## src/rtl/key_conditioner.sv

```systemverilog
// Purpose: synchronize, debounce and edge-detect active-low push-buttons; optional one-shot long-press pulse (define KEY_COND_HOLD_EN).
// Latency: level/press/release register DEBOUNCE_CYCLES+1 edges after the first edge that samples a stable raw level.
// Backpressure: none; every output is a free-running registered level or single-cycle pulse.
module key_conditioner #(
    parameter int N_KEYS          = 2,
    parameter int DEBOUNCE_CYCLES = 500000,
    parameter int HOLD_CYCLES     = 50000000
) (
    input  logic              MAX10_CLK1_50,
    input  logic              rst_n,
    input  logic [N_KEYS-1:0] key_raw,
    output logic [N_KEYS-1:0] key_level,
    output logic [N_KEYS-1:0] key_press,
    output logic [N_KEYS-1:0] key_release,
    output logic [N_KEYS-1:0] key_hold
);

    localparam int            DW      = $clog2(DEBOUNCE_CYCLES + 1);
    localparam logic [DW-1:0] DB_LAST = DW'(DEBOUNCE_CYCLES);

    typedef enum logic [1:0] {
        RELEASED,
        PRESS_WAIT,
        PRESSED,
        RELEASE_WAIT
    } key_state_e;

    if (DEBOUNCE_CYCLES < 1 || HOLD_CYCLES < 1) begin : g_param_check
        $error("key_conditioner: DEBOUNCE_CYCLES and HOLD_CYCLES must be >= 1");
    end

    logic [N_KEYS-1:0] sync1_q;
    logic [N_KEYS-1:0] sync2_q;

    always_ff @(posedge MAX10_CLK1_50 or negedge rst_n) begin
        if (!rst_n) begin
            sync1_q <= '0;
            sync2_q <= '0;
        end else begin
            sync1_q <= ~key_raw;
            sync2_q <= sync1_q;
        end
    end

    for (genvar g = 0; g < N_KEYS; g++) begin : g_key
        key_state_e    state_q;
        logic [DW-1:0] db_cnt_q;
        logic [DW-1:0] cnt_inc;
        logic          accept;
        logic          level_q;
        logic          press_q;
        logic          release_q;

        // Leaving a stable state starts the run at 1, so DEBOUNCE_CYCLES=1 accepts at once.
        assign cnt_inc = (state_q == PRESS_WAIT || state_q == RELEASE_WAIT)
                       ? ((db_cnt_q == DB_LAST) ? DB_LAST : db_cnt_q + DW'(1))
                       : DW'(1);
        assign accept  = (cnt_inc == DB_LAST);

        always_ff @(posedge MAX10_CLK1_50 or negedge rst_n) begin
            if (!rst_n) begin
                state_q   <= RELEASED;
                db_cnt_q  <= '0;
                level_q   <= 1'b0;
                press_q   <= 1'b0;
                release_q <= 1'b0;
            end else begin
                press_q   <= 1'b0;
                release_q <= 1'b0;
                case (state_q)
                    RELEASED, PRESS_WAIT: begin
                        if (!sync2_q[g]) begin
                            db_cnt_q <= '0;
                            state_q  <= RELEASED;
                        end else if (accept) begin
                            db_cnt_q <= '0;
                            level_q  <= 1'b1;
                            press_q  <= 1'b1;
                            state_q  <= PRESSED;
                        end else begin
                            db_cnt_q <= cnt_inc;
                            state_q  <= PRESS_WAIT;
                        end
                    end
                    PRESSED, RELEASE_WAIT: begin
                        if (sync2_q[g]) begin
                            db_cnt_q <= '0;
                            state_q  <= PRESSED;
                        end else if (accept) begin
                            db_cnt_q  <= '0;
                            level_q   <= 1'b0;
                            release_q <= 1'b1;
                            state_q   <= RELEASED;
                        end else begin
                            db_cnt_q <= cnt_inc;
                            state_q  <= RELEASE_WAIT;
                        end
                    end
                    default: begin
                        db_cnt_q <= '0;
                        state_q  <= RELEASED;
                    end
                endcase
            end
        end

        assign key_level[g]   = level_q;
        assign key_press[g]   = press_q;
        assign key_release[g] = release_q;

`ifdef KEY_COND_HOLD_EN
        localparam int            HW        = $clog2(HOLD_CYCLES + 1);
        localparam logic [HW-1:0] HOLD_LAST = HW'(HOLD_CYCLES);

        logic [HW-1:0] hold_cnt_q;
        logic          hold_q;

        // Counting spans PRESSED and RELEASE_WAIT so a release bounce does not restart it.
        always_ff @(posedge MAX10_CLK1_50 or negedge rst_n) begin
            if (!rst_n) begin
                hold_cnt_q <= '0;
                hold_q     <= 1'b0;
            end else begin
                hold_q <= 1'b0;
                if (!level_q) begin
                    hold_cnt_q <= '0;
                end else if (hold_cnt_q != HOLD_LAST) begin
                    hold_cnt_q <= hold_cnt_q + HW'(1);
                    if (hold_cnt_q + HW'(1) == HOLD_LAST) begin
                        hold_q <= 1'b1;
                    end
                end
            end
        end

        assign key_hold[g] = hold_q;
`endif
    end

`ifndef KEY_COND_HOLD_EN
    assign key_hold = '0;
`endif

endmodule
```

## config.mk

```make
export PLATFORM = asap7
export DESIGN_NAME = key_conditioner
export DESIGN_NICKNAME = d
export VERILOG_FILES = /design/src/rtl/key_conditioner.sv
export SDC_FILE = /design/constraint.sdc
export NUM_CORES = 1
export LEC_CHECK = 0
export BUFFER_PORTS_ARGS = -buffer_cell BUFx2_ASAP7_75t_R
export CAP_MARGIN = 20
export CORE_ASPECT_RATIO = 0.7
export CORE_UTILIZATION = 32
export CORNER = BC
export CTS_BUF_LIST = BUFx4_ASAP7_75t_R
export CTS_CLUSTER_DIAMETER = 30
export DETAILED_ROUTE_END_ITERATION = 8
export PLACE_DENSITY = 0.59
export SLEW_MARGIN = 5
export SYNTH_ARGS = -nofsm -noshare
export SYNTH_HDL_FRONTEND = slang
export SYNTH_SLANG_ARGS = --single-unit
export TNS_END_PERCENT = 100
```

## constraint.sdc

```tcl
# times in ps, capacitances in fF
create_clock -name MAX10_CLK1_50 -period 470 [get_ports MAX10_CLK1_50]
set_input_delay 23.5 -clock MAX10_CLK1_50 [delete_from_list [all_inputs] [get_ports MAX10_CLK1_50]]
set_output_delay 23.5 -clock MAX10_CLK1_50 [all_outputs]
set_load 0.5 [all_outputs]
```

======== After elaboration in Yosys (flattened, before gate mapping) ========
Index checks and enable logic that the tools add are counted.
storage, ports and cells
  flip-flop bits (word level) ............. 52
  bits in latches ......................... 0
  bits in writable memories ............... 0
  memory bits (read-only) ................. 0
  bits of input ports ..................... 4
  output and inout bits ................... 8
  word-level logic and storage cells ...... 85
  memories ................................ 0
operators by class
  $add $sub $neg .......................... 2
  multipliers ............................. 0
  div/mod/pow operators ................... 0
  order comparisons ....................... 0
  equal/unequal tests ..................... 18
  shift-type cells ........................ 0
  mux-type cells .......................... 42
  bitwise gates (word level) .............. 1
  reduce and logical (&&, ||, !) cells .... 10
operator list
  cell                   count
  $mux 19                10
  $eq 19x19->1 const B   4
  $pmux 19 s2            2
  $add 19x1->19 const B  2
  $mux 1                 18
  $mux 2                 8
  $ne 2x2->1 const B     8
  $eq 2x2->1 const B     4
  $pmux 2 s2             2
  $reduce_and 4->1       2
  $reduce_or 2->1        4
  $eq 2x1->1 const B     2
  $logic_not 2->1        2
  $pmux 1 s2             2
  $logic_or 1x1->1       2
  $not 2->2              1

======== Depth between registers and ports, before layout ========
  depth after elaboration ................. 7
  gate-level depth with buffers ........... 12
  depth with buffers taken out ............ 7

======== Worst setup path after synthesis ========
Ideal clock, no wire load.
  kind .................................... reg2reg
  start ................................... reg g_key[1].db_cnt_q[1]
  end ..................................... reg g_key[1].db_cnt_q[15]
  library setup time ...................... 5.0 ps
  data arrival time ....................... 298.1 ps
  data required time ...................... 465.0 ps
  setup slack ............................. 166.9 ps
  cell stages (with the launch flop) ...... 10
  buffers on the path ..................... 2
  cell sequence ........................... DFFASRHQNx1 -> OR5x1 -> OR3x1 -> BUFx2 -> OR4x1 -> XOR2x2 -> AND4x2 -> AOI211x1 -> BUFx3 -> AND2x2
between the ends
  word-level cells in the longest chain between the ends .. 7
  elaborated cells between the ends (all ways) .. 9
  classes of those cells .................. add/sub: 1; eq/ne: 2; mux: 6
ends and longest elaborated chain
  element                                               line    source
  from (decl)                                           47      logic [DW-1:0] db_cnt_q;
  from (signal assigned)                                81      db_cnt_q <= cnt_inc;
  from (signal assigned)                                95      db_cnt_q <= cnt_inc;
  $add 19x1->19 / $eq 19x19->1 (equally long branches)  56      ? ((db_cnt_q == DB_LAST) ? DB_LAST : db_cnt_q + DW'(1))
  $mux 19 (*) (2 in series)                             56
  $eq 19x19->1                                          58      assign accept = (cnt_inc == DB_LAST);
  $mux 19 (*)                                           75, 89
  $mux 19, on equally long branches                     86, 72
  $pmux 19 s2 (*)                                       70      case (state_q)
Every way passes the cells marked *; elsewhere a longest branch is shown, timed or not.
A chain may end at the register's enable or synchronous reset.

======== Worst setup path in the final report ========
  start ................................... reg g_key[1].db_cnt_q[1]
  end ..................................... reg g_key[1].db_cnt_q[7]
Same word-level chain as after synthesis.

==> key figures <==
Clock tree
  – CTS H-tree lvls: 2
  – Clock latency on the worst-skew pair: approximately 44 ps
  – Post_cts resized: 0
  – Clock slew at the register clock pins of the worst setup and hold paths: around 22 ps
  – Clock tree from TritonCTS: built
  – Clock buffers created by TritonCTS: 5
  – Clk root buf: BUFx4
  – Number of clock sinks: 52
  – Maximum number of buffers from clock root to sink: 2

Worst setup path
  – Crit. Startpoint: g_key[1].db_cnt_q[1]
  – Crit path cell chain: OR5x1 > OR3x1 > OR4x1 > XOR2x2 > AND4x2 > AOI211x1 > AND2x2
  – Nature of the critical path endpoint: register
  – Max stage delay on crit path: 60 ps
  – Largest driver fanout on the critical path: 15
  – Worst R2R Start: g_key[1].db_cnt_q[1]
  – Top cell family by delay on the critical path: simple AND/OR/NAND/NOR gates
  – Critical path launch point type: register
  – Type of the worst setup path: register to register
  – Worst Path Arrival: around 380 ps
  – Worst path bufs/invs: 0
  – Required time worst endpoint: about 510 ps
  – Slowest cell on crit path: AOI211x1

Routing
  – Iter 0 DRT Violations: 106
  – Routed length per placed instance: 1.73 µm
  – Final wirelength: 721 µm
  – Routed vias/inst: 6.56
  – Via count: 2728
  – First-pass detailed-route iteration total: 3
  – Final routed DRC violation total: 0
  – DRT antenna net count: 0

Die
  – Starting utilization of the core area: 32.4%
  – Number of placed I/O pins: 12
  – Rows: 36
  – Die footprint: 189 µm²
  – Die Wd: 16.0 µm
  – Core Box Area: ~140 µm²
  – Floorplan die height: 11.8 µm

Logic synthesis
  – Yosys warns: 1
  – Post-synth top cells: 52 x DFFASRHQNx1, 35 x INVx1, 20 x OR3x1
  – Share of synthesized flip-flops with an asynchronous set or reset: 100%
  – Register area share after synthesis: 44.8%
  – Distinct cell type count of the synthesized netlist: 39
  – Most instantiated library cell after synthesis: DFFASRHQNx1
  – Synthesized area per cell: around 0.15 µm²
  – Area share of the largest cell type after synthesis: 44.8%
  – Flip-flop and latch count after synthesis: 52
  – Synth area leaders: DFFASRHQNx1 45%, OR3x1 4.0%, XNOR2x2 3.6%, INVx1 3.5%, AND2x2 3.2%
  – Largest area contributor in the synthesized netlist: DFFASRHQNx1
  – Ys flop type: DFFASRHQNx1
  – Cells after synthesis: 293
  – Area of the mapped netlist: 44.0 µm²

Timing
  – Measured slew at the worst slew-check pin: between 150 and 200 ps
  – Final count of negative-setup-slack endpoints: 0
  – Post-layout min period: 344 ps
  – Maximum clock frequency: roughly 2900 MHz
  – Final cycle utilization of the critical path: 73.1%
  – Setup Skew: 3.63 ps
  – Post-Route Setup TNS: 0 ps
  – Unrepaired setup endpoints after global routing: false
  – Max Slew Vio Count: 0
  – Final Hold Viols: 0
  – Relative slew slack: 46.9%

Placement
  – Count of input and output buffers: 9
  – Placed cell area: 46.8 µm²
  – Gp weighted congestion: 0.549
  – Detailed placement HPWL: 530 µm

Power
  – Worst vdd rail ir drop: 1.36 mV
  – Lkg Pwr: 21.3 nW
  – Power density over the cells: 4310 nW/µm²

Min path
  – Start point of the worst min-delay path: key_raw[1]
  – Worst min path class: primary input to register

Global route
  – Largest net degree at the start of global routing: 53
  – Aggregate global routing overflow: 0
  – Global router's overall resource usage: around 4.8%
  – Global-route wire length before repair: 1200 µm
  – Vias in the first global route: 2409

Status
  – Run status: finished clean

Final layout
  – Antenna fix cells: 0
  – Share of cells above drive strength 1: 29.7%
  – Layout overhead on the synthesized area: 8.62%
  – Final instance area: 47.8 µm²
  – Layout net count: around 350

Run
  – Max-cap viol count: 0
## kinds of logic after synthesis
kind of cell    after synthesis  synth area share (%)
other cells                   2                 0.199
flops                        52                  44.8
simple gates                124                  28.3
xor+xnor                     19                  6.96
buf+inv                      57                  8.65
compound gates               39                  11.1
## report_power, final
group          internal [mW]  switching [mW]  total [mW]
Sequential            0.0976         0.00331       0.101
Combinational        0.00624          0.0134      0.0197
Clock                 0.0326          0.0528      0.0854
## final cells by class
type | count | area, µm²
Clock buffer | 6 | 0.612
Inverter | 35 | 1.53
Fill cell | 645 | 88.2
Clock inverter | 2 | 0.131
Tie cell | 54 | 2.36
Multi-Input combinational cell | 182 | 20.4
Tap cell | 72 | 2.10
Timing Repair Buffer | 13 | 0.948
Sequential cell | 52 | 19.7
## sequential cells by signal (all words and copies together) (netlist names)
| register | flops |
|---|---|
| g_key.db_cnt_q | 38 |
| g_key.state_q | 4 |
| g_key.level_q | 2 |
| g_key.press_q | 2 |
| g_key.release_q | 2 |
| sync1_q | 2 |
| sync2_q | 2 |
## cells in the final DEF, fill, tap and decap left out, types with 11 or more instances in the layout
cell,Yosys,final
AND3x1,11,11
TIEHIx1,1,52
BUFx2,12,13
OR3x1,20,20
NOR2x1,11,11
NAND2x1,11,11
INVx1,35,35
AND2x2,16,16
DFFASRHQNx1,52,52
## per-stage QoR
step           setup slack [ps]  std cells  utilization (%)  hold slack, ps  total power [mW]
2_1_floorplan               167        345                -            6.60             0.122
3_3_place_gp                134        404             34.4            28.8             0.123
3_5_place_dp                130        404             34.4            28.8             0.123
4_1_cts                     127        416             35.2            2.54             0.209
5_1_grt                     115        416             35.2            2.33             0.214
6_report                    126        416             35.2            2.82             0.206
## metal layers
metal / global-route usage, % / wire length [µm] / part of all wire, %
M2: 13.2 / 362 / 50
M7: 0 / 0 / 0
M3: 8.33 / 310 / 43
M6: 0 / 0 / 0
M4: 1.29 / 38 / 5.3
M5: 0.870 / 10 / 1.4
## tightest hold or removal path: cells and delay by family
| family | cells | cell delay, ps |
|---|---|---|
| buffers and inverters | 4 | 38 |
## final timing paths
| path | to | slack (ps) | cells after the start |
|---|---|---|---|
| max reg2reg | g_key[1].db_cnt_q[7] | 126 | 7 |
| min | sync1_q[1] | 3 | 4 |
| min in group asynchronous | sync1_q[1] | 11 | 1 |
| max | g_key[1].db_cnt_q[7] | 126 | 7 |
| max in group asynchronous | g_key[1].db_cnt_q[6] | 426 | 1 |
| min reg2reg | sync2_q[0] | 30 | 1 |
## what timing repair did
item,CTS,global route
setup buffers,0,0
hold buffers,4,0
endpoints found under the hold margin,2,0
No activity file was read; power rests on OpenSTA's default activity.
